Note: the PDK is modified. The flow below ran on IHP SG13G2 with a modified .lib file, in which the cells' delays, pin capacitances and power were randomly rescaled. The results are therefore not those of the original IHP SG13G2. The other PDK files (.lef, .gds, wire RC) are unchanged.

File: src/rtl/fp_sqrt_arbiter.sv
// Round-robin front end that shares one iterative fp_sqrt unit between N_REQ requesters.
// Each grant issues one start pulse, holds the operand until done or timeout, then returns the result.
module fp_sqrt_arbiter #(
    parameter int unsigned N_REQ     = 2,
    parameter int unsigned FP_WIDTH  = 32,
    parameter int unsigned RES_WIDTH = 40,
    parameter int unsigned TIMEOUT   = 255,
    localparam int unsigned IdW      = (N_REQ > 1) ? $clog2(N_REQ) : 1
) (
    input  logic                        clk_i,
    input  logic                        reset_i,
    input  logic [N_REQ-1:0]            req_valid_i,
    output logic [N_REQ-1:0]            req_ready_o,
    input  logic [N_REQ*FP_WIDTH-1:0]   req_a_i,
    input  logic [N_REQ*3-1:0]          req_rnd_i,
    output logic                        sqrt_start_o,
    output logic [FP_WIDTH-1:0]         sqrt_a_o,
    output logic [2:0]                  sqrt_rnd_o,
    input  logic                        sqrt_done_i,
    input  logic [RES_WIDTH-1:0]        sqrt_res_i,
    output logic                        resp_valid_o,
    input  logic                        resp_ready_i,
    output logic [IdW-1:0]              resp_id_o,
    output logic [RES_WIDTH-1:0]        resp_res_o,
    output logic                        resp_err_o,
    output logic                        busy_o
);

    localparam int unsigned CntW = $clog2(TIMEOUT + 1);

    localparam logic [1:0] ST_IDLE  = 2'd0;
    localparam logic [1:0] ST_ISSUE = 2'd1;
    localparam logic [1:0] ST_WAIT  = 2'd2;
    localparam logic [1:0] ST_RESP  = 2'd3;

    logic [1:0]           r_state;
    logic [IdW-1:0]       r_rr_ptr;
    logic [FP_WIDTH-1:0]  r_a;
    logic [2:0]           r_rnd;
    logic [IdW-1:0]       r_id;
    logic [RES_WIDTH-1:0] r_res;
    logic                 r_err;
    logic [CntW-1:0]      r_cnt;

    logic                 w_gnt_found;
    logic [IdW-1:0]       w_gnt_idx;
    logic [FP_WIDTH-1:0]  w_gnt_a;
    logic [2:0]           w_gnt_rnd;
    logic [CntW-1:0]      w_cnt_inc;

    // Search starts one past the last winner so the previous grantee has lowest priority.
    always_comb begin
        int unsigned w_idx;
        logic [IdW-1:0] w_sel;
        w_idx       = 0;
        w_sel       = '0;
        w_gnt_found = 1'b0;
        w_gnt_idx   = '0;
        w_gnt_a     = '0;
        w_gnt_rnd   = '0;
        for (int unsigned off = 1; off <= N_REQ; off++) begin
            w_idx = (32'(r_rr_ptr) + off) % N_REQ;
            w_sel = w_idx[IdW-1:0];
            if (!w_gnt_found && req_valid_i[w_sel]) begin
                w_gnt_found = 1'b1;
                w_gnt_idx   = w_sel;
                w_gnt_a     = req_a_i[w_idx*FP_WIDTH +: FP_WIDTH];
                w_gnt_rnd   = req_rnd_i[w_idx*3 +: 3];
            end
        end
    end

    assign w_cnt_inc = r_cnt + 1'b1;

    always_ff @(posedge clk_i) begin
        if (reset_i) begin
            r_state  <= ST_IDLE;
            r_rr_ptr <= IdW'(N_REQ - 1);
            r_a      <= '0;
            r_rnd    <= '0;
            r_id     <= '0;
            r_res    <= '0;
            r_err    <= 1'b0;
            r_cnt    <= '0;
        end else begin
            case (r_state)
                ST_IDLE: begin
                    if (w_gnt_found) begin
                        r_a      <= w_gnt_a;
                        r_rnd    <= w_gnt_rnd;
                        r_id     <= w_gnt_idx;
                        r_rr_ptr <= w_gnt_idx;
                        r_state  <= ST_ISSUE;
                    end
                end
                ST_ISSUE: begin
                    r_cnt   <= '0;
                    r_state <= ST_WAIT;
                end
                ST_WAIT: begin
                    r_cnt <= w_cnt_inc;
                    if (sqrt_done_i) begin
                        r_res   <= sqrt_res_i;
                        r_err   <= 1'b0;
                        r_state <= ST_RESP;
                    end else if (w_cnt_inc == CntW'(TIMEOUT)) begin
                        r_res   <= '0;
                        r_err   <= 1'b1;
                        r_state <= ST_RESP;
                    end
                end
                default: begin
                    if (resp_ready_i) begin
                        r_state <= ST_IDLE;
                    end
                end
            endcase
        end
    end

    always_comb begin
        req_ready_o = '0;
        if (r_state == ST_IDLE && w_gnt_found) begin
            req_ready_o[w_gnt_idx] = 1'b1;
        end
    end

    // Operand stays on the bus until the cycle done is sampled; fp_sqrt reads it at that point.
    assign sqrt_start_o = (r_state == ST_ISSUE);
    assign sqrt_a_o     = (r_state == ST_ISSUE || r_state == ST_WAIT) ? r_a : '0;
    assign sqrt_rnd_o   = (r_state == ST_ISSUE || r_state == ST_WAIT) ? r_rnd : '0;

    assign resp_valid_o = (r_state == ST_RESP);
    assign resp_id_o    = (r_state == ST_RESP) ? r_id : '0;
    assign resp_res_o   = (r_state == ST_RESP) ? r_res : '0;
    assign resp_err_o   = (r_state == ST_RESP) ? r_err : 1'b0;
    assign busy_o       = (r_state != ST_IDLE);

endmodule
File: config.mk
export PLATFORM = ihp-sg13g2
export DESIGN_NAME = fp_sqrt_arbiter
export DESIGN_NICKNAME = d
export VERILOG_FILES = /design/src/rtl/fp_sqrt_arbiter.sv
export SDC_FILE = /design/constraint.sdc
export NUM_CORES = 1
export LEC_CHECK = 0
export ABC_AREA = 1
export BUFFER_PORTS_ARGS = -buffer_cell sg13g2_buf_2
export CAP_MARGIN = 20
export CORE_AREA = 18 18 208 211
export CTS_CLUSTER_SIZE = 6
export DETAILED_ROUTE_END_ITERATION = 8
export DIE_AREA = 0 0 226 229
export LIB_FILES = /design/modified/sg13g2_stdcell_typ_1p20V_25C.lib
export PLACE_DENSITY_LB_ADDON = 0.3
export SYNTH_ARGS = -nofsm -noshare
export SYNTH_HDL_FRONTEND = slang
export SYNTH_SLANG_ARGS = --single-unit
File: constraint.sdc
create_clock -name clk_i -period 1.1 [get_ports clk_i]
set_clock_uncertainty 0.15 [all_clocks]
set_input_delay 0.055 -clock clk_i [delete_from_list [all_inputs] [get_ports clk_i]]
set_output_delay 0.055 -clock clk_i [all_outputs]
set_load 0.02 [all_outputs]
File: ihp-sg13g2_excerpts/config.mk
# Some lines of ihp-sg13g2/config.mk
# The design's config.mk overrides what is set with ?=.
export DONT_USE_CELLS += \
sg13g2_lgcp_1 \
sg13g2_sighold \
sg13g2_slgcp_1 \
sg13g2_dfrbp_2
export MIN_ROUTING_LAYER    ?= Metal2
export MAX_ROUTING_LAYER    ?= Metal5
File: ihp-sg13g2_excerpts/tech.lef
# Some lines of ihp-sg13g2/lef/sg13g2_tech.lef
LAYER Metal2
  TYPE ROUTING ;
  DIRECTION VERTICAL ;
  PITCH 0.48 ;
  WIDTH 0.20 ;
END Metal2
LAYER Metal3
  TYPE ROUTING ;
  DIRECTION HORIZONTAL ;
  PITCH 0.42 ;
  WIDTH 0.20 ;
END Metal3
LAYER Metal4
  TYPE ROUTING ;
  DIRECTION VERTICAL ;
  PITCH 0.48 ;
  WIDTH 0.20 ;
END Metal4
LAYER Metal5
  TYPE ROUTING ;
  DIRECTION HORIZONTAL ;
  PITCH 0.42 ;
  WIDTH 0.20 ;
END Metal5
# Some lines of ihp-sg13g2/lef/sg13g2_stdcell.lef
SITE CoreSite
  CLASS CORE ;
  SIZE 0.48 BY 3.78 ;
END CoreSite
File: ihp-sg13g2_excerpts/setRC.tcl
# Some lines of ihp-sg13g2/setRC.tcl
# Resistance in kohm and capacitance in pF, per um of wire. Final timing uses extracted values instead.
set_layer_rc -layer Metal2 -resistance 2.53519E-03 -capacitance 1.69121E-04
set_layer_rc -layer Metal3 -resistance 1.54329E-03 -capacitance 1.82832E-04
set_layer_rc -layer Metal4 -resistance 6.31424E-04 -capacitance 1.66454E-04
set_layer_rc -layer Metal5 -resistance 6.84051E-04 -capacitance 8.57431E-05
set_wire_rc -signal -resistance 2.07259E-03 -capacitance 1.73072E-04
set_wire_rc -clock -resistance 2.48603E-03 -capacitance 1.44812E-04
File: ihp-sg13g2_excerpts/modified/cells.lib
/* Modified .lib (not the original IHP SG13G2 values) */
/* An excerpt, not the whole library; the values are the modified ones that the flow read. It holds,
   for a selection of cell families, the type with the most instances after synthesis (run 1). Some
   cells of the worst setup path after synthesis (run 1) are included. Delay tables are given for
   some arcs of that path, cut to the rows and columns near its slews and loads. Further tables are
   examples, with their first few index points only. Everything else is left out. */
/* /design/modified/sg13g2_stdcell_typ_1p20V_25C.lib (modified) */
library (sg13g2_stdcell_typ_1p20V_25C) {
  delay_model : table_lookup;
  capacitive_load_unit (1,pf);
  leakage_power_unit : "1pW";
  time_unit : "1ns";
  voltage_unit : "1V";
  input_threshold_pct_fall : 50;
  input_threshold_pct_rise : 50;
  nom_voltage : 1.2;
  output_threshold_pct_fall : 50;
  output_threshold_pct_rise : 50;
  slew_lower_threshold_pct_fall : 20;
  slew_lower_threshold_pct_rise : 20;
  slew_upper_threshold_pct_fall : 80;
  slew_upper_threshold_pct_rise : 80;
  power_lut_template (POWER_7x7ds1) {
    variable_1 : input_transition_time;
    variable_2 : total_output_net_capacitance;
  }
  lu_table_template (TIMING_DELAY_7x7ds1) {
    variable_1 : input_net_transition;
    variable_2 : total_output_net_capacitance;
  }
  power_lut_template (passive_POWER_7x1ds1) {
    variable_1 : input_transition_time;
  }
  cell (sg13g2_a21oi_2) {
    area : 14.5152;
    cell_leakage_power : 157.973;
    pin (Y) {
      direction : "output";
      function : "!((A1*A2)+B1)";
      timing () {
        related_pin : "A1";
        timing_sense : negative_unate;
        timing_type : combinational;
        cell_rise (TIMING_DELAY_7x7ds1) {
          index_1 ("0.0186, 0.0966");
          index_2 ("0.001, 0.0468, 0.078");
          values ( \
            "0.0533615, 0.22315, 0.336253", \
            "0.0841224, 0.263616, 0.377294" \
          );
        }
      }
    }
    pin (A1) {
      direction : "input";
      capacitance : 0.00465043;
    }
    pin (A2) {
      direction : "input";
      capacitance : 0.00486422;
    }
    pin (B1) {
      direction : "input";
      capacitance : 0.00451209;
    }
  }
  cell (sg13g2_and2_1) {
    area : 9.072;
    cell_leakage_power : 122.473;
    pin (X) {
      direction : "output";
      function : "(A*B)";
      timing () {
        related_pin : "A";
        timing_sense : positive_unate;
        timing_type : combinational;
        cell_rise (TIMING_DELAY_7x7ds1) {
          index_1 ("0.0186, 0.0966");
          index_2 ("0.001, 0.0234");
          values ( \
            "0.0609937, 0.124275", \
            "0.0906082, 0.154785" \
          );
        }
      }
    }
    pin (A) {
      direction : "input";
      capacitance : 0.00256799;
    }
    pin (B) {
      direction : "input";
      capacitance : 0.00256148;
    }
  }
  cell (sg13g2_buf_1) {
    area : 7.2576;
    cell_leakage_power : 79.4282;
    pin (X) {
      direction : "output";
      function : "A";
      timing () {
        related_pin : "A";
        timing_sense : positive_unate;
        timing_type : combinational;
        cell_fall (TIMING_DELAY_7x7ds1) {
          index_1 ("0.0186, 0.0966");
          index_2 ("0.0234, 0.039");
          values ( \
            "0.105733, 0.139919", \
            "0.139293, 0.173543" \
          );
        }
      }
    }
    pin (A) {
      direction : "input";
      capacitance : 0.00251236;
    }
  }
  cell (sg13g2_dfrbpq_1) {
    area : 48.9888;
    cell_leakage_power : 418.623;
    pin (Q) {
      direction : "output";
      function : "IQ";
      timing () {
        related_pin : "CLK";
        timing_sense : non_unate;
        timing_type : rising_edge;
        cell_rise (TIMING_DELAY_7x7ds1) {
          index_1 ("0.0186, 0.0966");
          index_2 ("0.001, 0.0234, 0.039");
          values ( \
            "0.109418, 0.155089, 0.18541", \
            "0.135718, 0.181791, 0.212194" \
          );
        }
      }
    }
    pin (CLK) {
      direction : "input";
      capacitance : 0.00243732;
      internal_power () {
        rise_power (passive_POWER_7x1ds1) {
          index_1 ("0.0186, 0.0966, 0.174");
          values ( \
            "0.00950025, 0.00916803, 0.00919073" \
          );
        }
      }
    }
    pin (D) {
      direction : "input";
      capacitance : 0.00124927;
    }
    pin (RESET_B) {
      direction : "input";
      capacitance : 0.00447626;
    }
    ff (IQ,IQN) {
      clear : "RESET_B'";
      clocked_on : "CLK";
      next_state : "D";
    }
  }
  cell (sg13g2_inv_1) {
    area : 5.4432;
    cell_leakage_power : 59.853;
    pin (Y) {
      direction : "output";
      function : "!(A)";
      timing () {
        related_pin : "A";
        timing_sense : negative_unate;
        timing_type : combinational;
        cell_fall (TIMING_DELAY_7x7ds1) {
          index_1 ("0.0186, 0.0966, 0.174");
          index_2 ("0.001, 0.0234");
          values ( \
            "0.020878, 0.0757556", \
            "0.0416684, 0.123743", \
            "0.0529271, 0.15949" \
          );
        }
      }
    }
    pin (A) {
      direction : "input";
      capacitance : 0.0028101;
    }
  }
  cell (sg13g2_nand2_1) {
    area : 7.2576;
    cell_leakage_power : 89.3702;
    pin (Y) {
      direction : "output";
      function : "!(A*B)";
      timing () {
        related_pin : "A";
        timing_sense : negative_unate;
        timing_type : combinational;
        cell_rise (TIMING_DELAY_7x7ds1) {
          index_1 ("0.0186, 0.0966");
          index_2 ("0.001, 0.0234");
          values ( \
            "0.0222636, 0.0851231", \
            "0.0428315, 0.126923" \
          );
        }
      }
      internal_power () {
        related_pin : "B";
        rise_power (POWER_7x7ds1) {
          index_1 ("0.0186, 0.0966, 0.174");
          index_2 ("0.001, 0.0234, 0.039");
          values ( \
            "0.00109335, 0.00117604, 0.00116221", \
            "0.00100784, 0.00109974, 0.00110265", \
            "0.00107305, 0.00106518, 0.00108598" \
          );
        }
      }
    }
    pin (A) {
      direction : "input";
      capacitance : 0.00328996;
    }
    pin (B) {
      direction : "input";
      capacitance : 0.00339506;
    }
  }
  cell (sg13g2_nor2_1) {
    area : 7.2576;
    pin (Y) {
      direction : "output";
      function : "!(A+B)";
      timing () {
        related_pin : "A";
        timing_sense : negative_unate;
        timing_type : combinational;
        cell_fall (TIMING_DELAY_7x7ds1) {
          index_1 ("0.174, 0.3294");
          index_2 ("0.001, 0.0234, 0.039");
          values ( \
            "0.0718339, 0.171337, 0.218215", \
            "0.0936261, 0.229014, 0.288709" \
          );
        }
      }
      timing () {
        related_pin : "B";
        timing_sense : negative_unate;
        timing_type : combinational;
        cell_rise (TIMING_DELAY_7x7ds1) {
          index_1 ("0.0186, 0.0966");
          index_2 ("0.001, 0.0234");
          values ( \
            "0.0382792, 0.181315", \
            "0.0629838, 0.219443" \
          );
        }
      }
    }
    pin (A) {
      direction : "input";
      capacitance : 0.00331434;
    }
    pin (B) {
      direction : "input";
      capacitance : 0.00318178;
    }
  }
  cell (sg13g2_nor2b_1) {
    area : 9.072;
    cell_leakage_power : 173.243;
    pin (Y) {
      direction : "output";
      function : "!(A+!B_N)";
    }
    pin (A) {
      direction : "input";
      capacitance : 0.00318659;
    }
    pin (B_N) {
      direction : "input";
      capacitance : 0.00246986;
    }
  }
  cell (sg13g2_o21ai_1) {
    area : 9.072;
    cell_leakage_power : 107.644;
    pin (Y) {
      direction : "output";
      function : "!((A1+A2)*B1)";
      timing () {
        related_pin : "A1";
        timing_sense : negative_unate;
        timing_type : combinational;
        cell_rise (TIMING_DELAY_7x7ds1) {
          index_1 ("0.0186, 0.0966, 0.174");
          index_2 ("0.001, 0.0234");
          values ( \
            "0.0534732, 0.178902", \
            "0.0762786, 0.204826", \
            "0.0911072, 0.227012" \
          );
        }
      }
      internal_power () {
        related_pin : "B1";
        rise_power (POWER_7x7ds1) {
          index_1 ("0.0186, 0.0966");
          index_2 ("0.001, 0.0234");
          values ( \
            "0.0012946, 0.00168719", \
            "0.00117737, 0.00150676" \
          );
        }
      }
    }
    pin (A1) {
      direction : "input";
      capacitance : 0.00293325;
    }
    pin (A2) {
      direction : "input";
      capacitance : 0.00290632;
    }
    pin (B1) {
      direction : "input";
      capacitance : 0.00279238;
    }
  }
  cell (sg13g2_tiehi) {
    area : 7.2576;
    cell_leakage_power : 70.8406;
    pin (L_HI) {
      direction : "output";
      function : "1";
    }
  }
  cell (sg13g2_xnor2_1) {
    area : 14.5152;
    cell_leakage_power : 237.616;
    pin (Y) {
      direction : "output";
      function : "!(A^B)";
      timing () {
        related_pin : "A";
        timing_sense : non_unate;
        timing_type : combinational;
        cell_rise (TIMING_DELAY_7x7ds1) {
          index_1 ("0.0186, 0.0966");
          index_2 ("0.001, 0.0234");
          values ( \
            "0.041341, 0.141675", \
            "0.0622727, 0.166123" \
          );
        }
      }
    }
    pin (A) {
      direction : "input";
      capacitance : 0.00483474;
    }
    pin (B) {
      direction : "input";
      capacitance : 0.00437595;
    }
  }
}
# results with the modified .lib
# --- After elaboration in Yosys (flattened, before gate mapping) ---
# Index checks and enable logic that the tools add are counted.
totals:
  elab_cells: 70
  output_inout_bits: 82
  input_bits: 116
  register_bits: 88
op_classes:
  order_cmp: 4
  reduce_logical: 13
  mux: 30
  n_eq_ne: 6
  n_shift: 4
  n_mul: 2
  add_sub_neg: 3
op_table:
  columns: ["op", "count"]
  rows:
  - ["64-bit by 7-bit variable part select with 32-bit output", 2]
  - ["40-bit two-way mux", 3]
  - ["32-bit two-way mux", 3]
  - ["8-bit one-hot mux with 2 select lines", 1]
  - ["1-bit two-way mux", 13]
  - ["6-bit by 4-bit variable part select with 3-bit output", 2]
  - ["2-bit two-way mux", 5]
  - ["3-bit two-way mux", 3]
  - ["8-bit by 1-bit adder with 8-bit output, second input constant", 1]
  - ["8-bit equality test, second input constant", 1]
  - ["1-bit by 2-bit less-than comparator with 1-bit output, second input constant", 3]
  - ["1-bit by 2-bit multiplier with 3-bit output, second input constant", 2]
  - ["2-bit one-hot mux with 3 select lines", 1]
  - ["2-bit nonzero test", 3]
  - ["2-bit equality test, second input constant", 2]
  - ["2-bit AND reduction", 2]
  - ["4-bit nonzero test", 1]
  - ["1-bit logical AND", 3]
  - ["3-bit inequality test, second input constant", 1]
  - ["3-bit AND reduction", 1]
  - ["1-bit adder, second input constant", 2]
  - ["2-bit by 1-bit equality test with 1-bit output, second input constant", 1]
  - ["2-bit logical NOT", 1]
  - ["2-bit inequality test, second input constant", 1]
  - ["4 further kinds", 4]

# --- Longest topological paths before layout ---
# Gate-level depths: netlist (run 1).
logic_depth:
  depth_word: 12
  mapped_depth: 9
  mapped_depth_nobuf: 8

# --- Worst setup path after synthesis (run 1) ---
# OpenSTA, ideal clock, no wires.
synth_timing:
  kind: "flip-flop to output port"
  start: "register r_state[0]"
  end: "output port sqrt_a_o[13]"
  stages_incl_launch_ff: 7
  t_required_ns: 0.895
  path_slack_ns: -0.115
  t_arrival_ns: 1.010
  cell_sequence: "dfrbpq_1 inv_1 nor2_1 nor2_1 buf_2 buf_1 nor2b_1"
synth_via:
  elab_chain_len: 3
synth_lines:
  columns: ["item", "line_no", "source"]
  rows:
  - ["from (decl)", "36", "logic [1:0] r_state;"]
  - ["from (signal assigned)", "77", "r_state <= ST_IDLE;"]
  - ["from (signal assigned)", "93", "r_state <= ST_ISSUE;"]
  - ["from (signal assigned)", "98", "r_state <= ST_WAIT;"]
  - ["2-bit by 1-bit equality test with 1-bit output", null, null]
  - ["net sqrt_start_o", "16", "output logic sqrt_start_o,"]
  - ["1-bit logical OR", "130", "assign sqrt_a_o = (r_state == ST_ISSUE || r_state == ST_WAIT) ? r_a : '0;"]
  - ["32-bit two-way mux", "130", null]
  - ["to (decl)", "17", "output logic [FP_WIDTH-1:0] sqrt_a_o,"]
# The timed path passes the listed nets, and every way through them passes these cells.

# --- Worst setup path after layout (run 1) ---
layout_timing:
  start: "register r_state[0]"
  end: "output port sqrt_a_o[9]"
layout_via:
  elab_chain_len: 3
layout_lines:
  columns: ["item", "line_no"]
  rows:
  - ["2-bit by 1-bit equality test with 1-bit output / 2-bit equality test (equally long branches)", "130"]
  - ["1-bit logical OR *", "130"]
  - ["32-bit two-way mux *", "130"]
# Every way passes the cells marked *; elsewhere a longest branch is shown, timed or not.

# --- Cells and area after synthesis (run 1), for the excerpt's cell types ---
synth_cells_by_type:
  columns: ["cell", "count", "area_um2"]
  rows:
  - ["o21ai_1", 152, 1378.9]
  - ["inv_1", 131, 713.1]
  - ["nand2_1", 129, 936.2]
  - ["dfrbpq_1", 88, 4311.0]
  - ["nor2b_1", 75, 680.4]
  - ["buf_1", 46, 333.8]
  - ["a21oi_2", 40, 580.6]
  - ["nor2_1", 11, 79.8]
  - ["xnor2_1", 2, 29.0]
  - ["and2_1", 1, 9.1]
  - ["tiehi", 1, 7.3]
  - ["other types (13)", 146, 1602.1]
  - ["total", 822, 10661.4]

# --- Slew, load and delay along the worst setup path after synthesis (run 1) ---
# OpenSTA, ideal clock, no wires.
synth_path_start:
  kind: "flip-flop to output port"
  launch_clock_arrival_ns: 0.0000
synth_arcs:
  columns: ["cell", "pins", "edge_in_out", "input_transition_ns", "load_pF", "cell_delay_ns"]
  rows:
  - ["dfrbpq_1", "CLK to Q", "rise to rise", 0.0000, 0.0184, 0.1385]
  - ["inv_1", "A to Y", "rise to fall", 0.0588, 0.0058, 0.0465]
  - ["nor2_1", "B to Y", "fall to rise", 0.0334, 0.0233, 0.1878]
  - ["nor2_1", "A to Y", "rise to fall", 0.2231, 0.0176, 0.1607]
  - ["buf_2", "A to X", "fall to fall", 0.1129, 0.0297, 0.1392]
  - ["buf_1", "A to X", "fall to fall", 0.0581, 0.0311, 0.1395]
  - ["nor2b_1", "A to Y", "fall to rise", 0.1008, 0.0200, 0.1976]
synth_capture:
  t_arrival_ns: 1.0098
  t_required_ns: 0.8950
  path_slack_ns: -0.1148

# results with the modified .lib
==> impl_metrics.yaml, run 1 <==
run_status:
  outcome: "finished, violations left"
  violations: "max-fanout violations, negative setup slack"
worst_setup_path:
  critPathRequiredTime_ns: 0.89
  reg2reg_to: "r_res[38]"
  cp.arrival_ns: 1.14
  crit_fanout: 8
  critPathKind: "register to output port"
  r2r_slack_ns: -0.21
  endpoint_kind: "output port"
  rr_startpoint: "r_cnt[1]"
  critPathLaunchType: "register"
  reg2regPathDepth: 10
final_layout:
  area_delta_synth_final_pct: 71.5
  diodes: 0
  stdcell_count: 1350
  drive_gt1_share_pct: 36.1
  nets: 1460
  filler_cell_count: 2016
  layout_common_cells: "buf_2, o21ai_1, inv_1, nand2_1, dlygate4sd3_1"
  fin_util_pct: 51.0
  final_common_cell: "buf_2"
synthesis:
  synthDistinctLibCells: 24
  synth_top_cell_area_share_pct: 40.4
  synth-simple-area-share_pct: 23.9
  synth_seq_cells: 88
  synth_top_area_cell: "dfrbpq_1"
  synth_comb_area_leader: "simple AND/OR/NAND/NOR gates"
  seq_area_frac_synth_pct: 40.4
  synth.cell_area_um2: 10700
  yosys_warnings: 1
  avgSynthCellArea_um2: 13.0
  synthCells: 822
  synth_compound_area_share_pct: 23.6
  synth_xor_area_share_pct: 0.272
  synth_mux_area_share_pct: 0
  synth_area_leaders: "dfrbpq_1, o21ai_1, nand2_1"
placed_design:
  port_buffers: 197
  routabilityCongestion: 0.550
  hpwl_mm: 22.7
  place_ws_ns: -0.248
  dp.cells: 1189
cts:
  clock_latency_ns: 0.30
  cts_max_level: 4
  cts.clk_slew.worst_paths_ns: 0.03
  cts.sinks: 88
  cts_tree: "built"
  clockBufferDepth: 2
  numCtsBuffers: 17
  root_buffer: "buf_8"
grt:
  overflow: 0
  grt_pass1_wl_mm: 46.0
  grt_pass1_vias: 6899
  track_usage_pct: 7.75
  grt_max_degree: 17
  antenna_found_initial: 0
power:
  leakage_nw: 1430
  powerDensity_nw_per_um2: 552
  irDropWorstVdd_v: 0.0264
  p_total_mw: 10.1
hold_path:
  min_path_cells: 6
  worstHoldStart: "req_valid_i[1]"
  hold_path_class: "input port to register"
  hold_end: "r_rr_ptr"
floorplan:
  ioPinCount: 198
  die-area_um2: 51800
  taps: 0
  placeableCoreArea_um2: 35800
  initial_core_util_pct: 29.8
  die_h_um: 229
  die_x_um: 226
  rows: 50
timing:
  maxSlewViolCount: 0
  tightest_slew_ns: 0.210
  grt_setup_unrepaired: "true"
  slew_headroom_pct: 91.6
  max_freq_ghz: 0.744
  period_needed_ns: 1.34
  setup_ws_ns: -0.245
  finalHoldViolCount: 0
  drv_fanout: 1
  period_share_pct: 122
  setup_viol_count_final: 148
route:
  wirelength_mm: 30.1
  initialDrtViolationCount: 358
  vias: 6676
  via_per_inst: 4.95
  drt_pre_antenna_iters: 4
  drcViolationCount: 0
  antenna_left: 0
  wl_per_cell_um: 22.3
job:
  drv_cap: 0
[flip-flops by register name (all words and copies together), names as in the netlist]
name	flops
r_res	40
r_a	32
r_cnt	8
r_id	1
r_err	1
r_rnd	3
r_rr_ptr	1
r_state	2
[layer usage]
| metal | up-vias | global-route usage (%) | routed length, µm |
|---|---|---|---|
| Metal3 | 139 | 10.8 | 11700 |
| Metal4 | 0 | 0.533 | 1280 |
| Metal5 | - | 0 | 0 |
| Metal1 | 3635 | - | - |
| Metal2 | 2902 | 20.9 | 17100 |
[cell usage after synthesis]
cell      number
nand2b_1       1
o21ai_1      152
inv_2          1
nor2_1        11
nor2_2         3
and2_1         1
buf_8          4
xnor2_1        2
nor3_1        35
dfrbpq_1      88
a221oi_1       2
buf_1         46
inv_1        131
nand3_1        3
a21oi_1        8
a21oi_2       40
nand2_1      129
a22oi_1        1
nand2_2       41
nand4_1        1
tiehi          1
buf_2         11
a21o_1        35
nor2b_1       75
[cell type report]
type / instances / area, µm² / share of cell area (%)
Multi-Input combinational cell: 540 / 5410 / 29.6
Inverter: 132 / 746 / 4.08
Clock buffer: 25 / 807 / 4.42
Timing Repair Buffer: 477 / 6350 / 34.8
Sequential cell: 88 / 4320 / 23.6
Tie cell: 88 / 639 / 3.49
[cells by family (layout without fill, tap and decap cells)]
| kind of cell | count (synthesis) | in the layout |
|---|---|---|
| buf+inv | 193 | 634 |
| compound gates | 238 | 238 |
| other cells | 1 | 88 |
| flops | 88 | 88 |
| xor+xnor | 2 | 2 |
| simple gates | 300 | 300 |
[what timing repair did]
action                     4_1_cts  5_1_grt
hold buffers                   113        0
setup buffers                   16       15
setup endpoints to repair      162      164
pin swaps                        2       12
hold endpoints to repair        84        0
gates resized for setup        120       74
[through the flow]
stage	hold slack [ns]	TNS [ns]	area, µm²
finish	0.0141	-18.81	18300
global route	0.0441	-29.53	18300
CTS	0.00429	-18.68	17900
detailed placement	0.0836	-8.92	14200
global placement	0.0797	-5.81	14200
floorplan	-0.0265	-3.30	11400
[critical path, stage by stage, from the launching register on]
cell,delay (ns)
dfrbpq_2,0.14
buf_8,0.07
inv_4,0.03
nor2_2,0.09
nor2_2,0.09
buf_2,0.09
buf_8,0.08
buf_8,0.08
nor2b_2,0.06
buf_2,0.11
[power by group]
group,total [mW],internal [mW],switching (mW)
clock network,3.28,2.24,1.04
logic,2.68,1.46,1.22
registers,4.14,4.03,0.111
[worst max path at each step]
stage / cells after the start / endpoint / start
final: 9 / sqrt_a_o[9] / r_state[0]
after global routing: 9 / sqrt_a_o[9] / r_state[0]
after CTS: 8 / sqrt_a_o[29] / r_state[1]
after detailed placement: 10 / r_res[15] / r_state[1]
after global placement: 10 / r_res[10] / r_cnt[3]
after floorplan: 9 / r_res[10] / r_cnt[1]
Note: power is estimated with default switching activity, not from simulation.
==> run 2, diff against run 1 <==
CELL_PAD_IN_SITES_DETAIL_PLACEMENT = 2   (was default)
CELL_PAD_IN_SITES_GLOBAL_PLACEMENT = 2   (was default)
CORE_AREA = 18 18 211 214   (was 18 18 208 211)
DIE_AREA = 0 0 229 232   (was 0 0 226 229)
# results with the modified .lib
==> impl_metrics.yaml, run 2 (same netlist as run 1, synthesis figures left out) <==
run_status:
  outcome: "finished, violations left"
  violations: "max-fanout violations, negative setup slack"
final_layout:
  nets: 1450
  largest-register: "r_res"
  layout_common_cells: "buf_2, o21ai_1, inv_1, nand2_1, dlygate4sd3_1"
  top_regs: "r_res: 40 flops, r_a: 32 flops, r_cnt: 8 flops"
  drive_gt1_share_pct: 35.7
  stdcell_count: 1340
  fin_util_pct: 49.0
  area_delta_synth_final_pct: 70.7
  diodes: 0
  final_common_cell: "buf_2"
  largest_reg_flops: 40
placed_design:
  dp.cells: 1182
  routabilityCongestion: 0.537
  hpwl_mm: 25.8
  port_buffers: 197
hold_path:
  hold_path_class: "register to register"
  min_path_cells: 2
  worstHoldStart: "r_res[37]"
route:
  antenna_left: 0
  initialDrtViolationCount: 281
  drcViolationCount: 0
  via_per_inst: 5.14
  wl_per_cell_um: 28.1
  wirelength_mm: 37.6
  drt_pre_antenna_iters: 4
  vias: 6891
timing:
  setup_ws_ns: -0.210
  period_share_pct: 119
  max_freq_ghz: 0.763
  slew_headroom_pct: 90.3
  maxSlewViolCount: 0
  grt_setup_unrepaired: "true"
  finalHoldViolCount: 0
  period_needed_ns: 1.31
  drv_fanout: 1
  setup_viol_count_final: 160
  whs_ns: 0.0861
  tightest_slew_ns: 0.244
grt:
  overflow: 0
  track_usage_pct: 9.15
  grt_busiest_layer: "Metal2"
  grtUsagemetal3_pct: 12.7
  grt_max_degree: 17
  grt_pass1_vias: 7667
  grtUsagemetal2_pct: 25.0
  grt_pass1_wl_mm: 56.2
  antenna_found_initial: 0
  grtUsagemetal4_pct: 0.0646
worst_setup_path:
  critPathRequiredTime_ns: 0.89
  crit_chain: "buf_8, nor2_2, nor2_2, buf_8, buf_1, nor2b_2, buf_2"
  reg2reg_to: "r_res[24]"
  critPathLaunchType: "register"
  rr_startpoint: "r_cnt[3]"
  cpPeakStageDelay_ns: 0.15
  reg2regPathDepth: 10
  critPathKind: "register to output port"
  cp_slowest_cell: "dfrbpq_2"
  cp-endpoint: "sqrt_a_o[14]"
  endpoint_kind: "output port"
  r2r_slack_ns: -0.20
  crit_fanout: 8
  cp.arrival_ns: 1.10
  crit_start: "r_state[1]"
power:
  leakage_nw: 1490
  powerDensity_nw_per_um2: 567
  irDropWorstVdd_v: 0.0156
floorplan:
  placeableCoreArea_um2: 37100
  initial_core_util_pct: 28.7
  taps: 0
  die-area_um2: 53100
  die_h_um: 232
  die_x_um: 229
  rows: 51
  ioPinCount: 198
cts:
  root_buffer: "buf_8"
  clockBufferDepth: 2
  cts_tree: "built"
  numCtsBuffers: 17
  cts.sinks: 88
  cts.clk_slew.worst_paths_ns: 0.03
  clock_latency_ns: 0.30
  cts_max_level: 4
job:
  drv_cap: 0
run 2: cell count changes in the layout (fill, tap and decap cells not counted), sizes merged:
cell and change:
buf -11, dlygate4sd3 +1
run 2: worst min-delay path by stage:
stage                             to
after floorplan           r_state[1]
after global placement    r_state[1]
after detailed placement  r_state[1]
after CTS                   r_rr_ptr
after global routing       r_res[15]
final                      r_res[37]
run 2: cell type report:
cell class / instances / area (µm²)
fillers: 2414 / 18900
repair buffers: 467 / 6330
multi-input cells: 540 / 5370
flip-flops and latches: 88 / 4320
clock buffers: 25 / 807
inverters: 132 / 729
tie cells: 88 / 639
run 2: power by group:
| group | internal (mW) | switching, mW | total (mW) |
|---|---|---|---|
| Combinational | 1.51 | 1.32 | 2.83 |
| Sequential | 4.03 | 0.116 | 4.14 |
| Clock | 2.24 | 1.10 | 3.34 |
| Total | 7.77 | 2.54 | 10.3 |
run 2: worst max-delay path: cells and delay by family, from the launching register on:
kind	cells	cell delay [ns]
buf+inv	4	0.39
simple gates	3	0.25
flops	1	0.15
run 2: layer usage:
layer	vias to the layer above	routed length, µm
Metal1	3616	-
Metal2	3206	22900
Metal3	69	14200
Metal4	0	441
Metal5	-	0
run 2: repair_timing:
action                                 4_1_cts  5_1_grt
resized for setup                           86       78
setup buffers                               16       16
pin swaps                                    9       14
endpoints found under the hold margin       81        0
setup endpoints to repair                  159      166
hold buffers                               114        0
run 2: stage by stage:
stage	setup TNS (ns)	area [µm²]	total power [mW]	setup slack, ns
5_1_grt	-38.03	18200	10.8	-0.300
3_5_place_dp	-7.75	14300	6.23	-0.156
3_3_place_gp	-4.13	14300	6.17	-0.0918
2_1_floorplan	-3.30	11400	5.23	-0.0838
6_report	-24.17	18200	10.3	-0.210
4_1_cts	-17.53	17700	10.2	-0.190
==> run 3, diff against run 2 <==
CORE_AREA = 18 18 208 211   (was 18 18 211 214)
DIE_AREA = 0 0 226 229   (was 0 0 229 232)
SKIP_LAST_GASP = 1   (was default)
clock period = 1.6 ns   (was 1.1 ns; I/O delays follow)
# results with the modified .lib
==> impl_metrics.yaml, run 3 (same netlist as run 1, synthesis figures left out) <==
final_layout:
  layout_common_cells: "buf_2, o21ai_1, inv_1, nand2_1, dlygate4sd3_1"
  drive_gt1_share_pct: 25.6
  area_delta_synth_final_pct: 50.7
  final_common_cell: "buf_2"
  largest_reg_flops: 40
  diodes: 0
  top_regs: "r_res: 40 flops, r_a: 32 flops, r_cnt: 8 flops"
  nets: 1396
  largest-register: "r_res"
  design_area_um2: 16100
  filler_cell_count: 2489
grt:
  track_usage_pct: 8.36
  overflow: 0
  grt_pass1_wl_mm: 50.4
  grt_pass1_vias: 7146
  antenna_found_initial: 0
  grt_max_degree: 17
cts:
  postCtsSetupBuffers: 0
  clock_latency_ns: 0.30
  clockBufferDepth: 2
  cts_tree: "built"
  numCtsBuffers: 17
  cts.sinks: 88
  cts_max_level: 4
  root_buffer: "buf_8"
  cts.clk_slew.worst_paths_ns: 0.03
placed_design:
  routabilityCongestion: 0.528
  hpwl_mm: 25.0
  dpl_cell_area_um2: 13400
  port_buffers: 197
  place_ws_ns: 0.166
route:
  wl_per_cell_um: 25.4
  wirelength_mm: 32.7
  via_per_inst: 5.00
  drt_pre_antenna_iters: 4
  drcViolationCount: 0
  initialDrtViolationCount: 227
  antenna_left: 0
  vias: 6425
floorplan:
  rows: 50
  die-area_um2: 51800
  placeableCoreArea_um2: 35800
  taps: 0
  die_x_um: 226
  ioPinCount: 198
  initial_core_util_pct: 29.8
  die_h_um: 229
run_status:
  outcome: "finished, violations left"
  violations: "max-fanout violations"
timing:
  finalHoldViolCount: 0
  drv_fanout: 1
  slew_headroom_pct: 89.8
  maxSlewViolCount: 0
  period_needed_ns: 1.47
  setup_viol_count_final: 0
  max_freq_ghz: 0.682
  setup_ws_ns: 0.133
  period_share_pct: 91.7
  grt_setup_unrepaired: "false"
  final.setup.tns_ns: 0
  tightest_slew_ns: 0.255
worst_setup_path:
  cpPeakStageDelay_ns: 0.37
  critPathLaunchType: "register"
  cp.arrival_ns: 1.54
  r2r_slack_ns: 0.13
  cp_slowest_cell: "dlygate4sd3_1"
  endpoint_kind: "register"
  critPathKind: "register to register"
  critPathRequiredTime_ns: 1.67
  path_delay_family: "buffers and inverters"
  cp_num_buf_inv: 5
  crit_chain: "buf_4, buf_1, buf_1, nand2_1, o21ai_1, dlygate4sd3_1, nor3_1, o21ai_1, inv_1"
  crit_fanout: 8
power:
  irDropWorstVdd_v: 0.00764
  powerDensity_nw_per_um2: 408
  leakage_nw: 1500
  p_total_mw: 6.56
job:
  drv_cap: 0
hold_path:
  hold_path_class: "input port to register"
==> run 3: cell count changes in the layout (fill, tap and decap cells not counted), sizes merged <==
cell	change
buf	-53
dlygate4sd3	-1
==> run 3: area by class of cell <==
type                            instances  area (µm²)  share of cell area [%]
Multi-Input combinational cell        540        5100                    31.7
Timing Repair Buffer                  413        4490                    28.0
Sequential cell                        88        4310                    26.8
Clock buffer                           25         807                    5.02
Inverter                              132         720                    4.48
Tie cell                               88         639                    3.97
==> run 3: what timing repair did <==
item,CTS,global route
hold buffers,113,0
resized for setup,2,12
endpoints found under the setup margin,16,48
endpoints found under the hold margin,83,0
==> run 3: final timing paths <==
path / startpoint / to / cells after the start
worst max-delay path: r_rr_ptr / r_rnd[0] / 9
worst min-delay path: req_a_i[63] / r_a[31] / 7
worst max register to register: r_rr_ptr / r_rnd[0] / 9
worst min register to register: r_res[21] / r_res[21] / 2
==> run 3: where the power goes <==
part	internal, mW	switching [mW]	total [mW]
sequential	2.77	0.0742	2.84
clock	1.54	0.730	2.27
combinational	0.672	0.774	1.45
==> run 3: worst min-delay path, cell delays in order <==
cell and delay, ns:
buf_2 0.06, inv_1 0.05, nand2_1 0.05, o21ai_1 0.04, nor3_1 0.04, o21ai_1 0.08
inv_1 0.03
==> run 3: metal layers <==
metal | global-route usage [%] | vias up | wire length [µm] | part of all wire (%)
Metal5 | 0 | - | 4 | 0.012
Metal4 | 0 | 2 | 418 | 1.3
Metal3 | 11.5 | 57 | 12400 | 38
Metal2 | 23.4 | 2862 | 19900 | 61
Metal1 | - | 3504 | - | -
==> run 3: per-stage QoR <==
step	util, %	hold WS [ns]	std cells
floorplan	-	-0.00104	909
global placement	37.3	0.0732	1148
detailed placement	37.3	0.0782	1148
CTS	44.8	0.0000547	1286
global route	44.8	0.0126	1286
finish	44.8	0.00528	1286
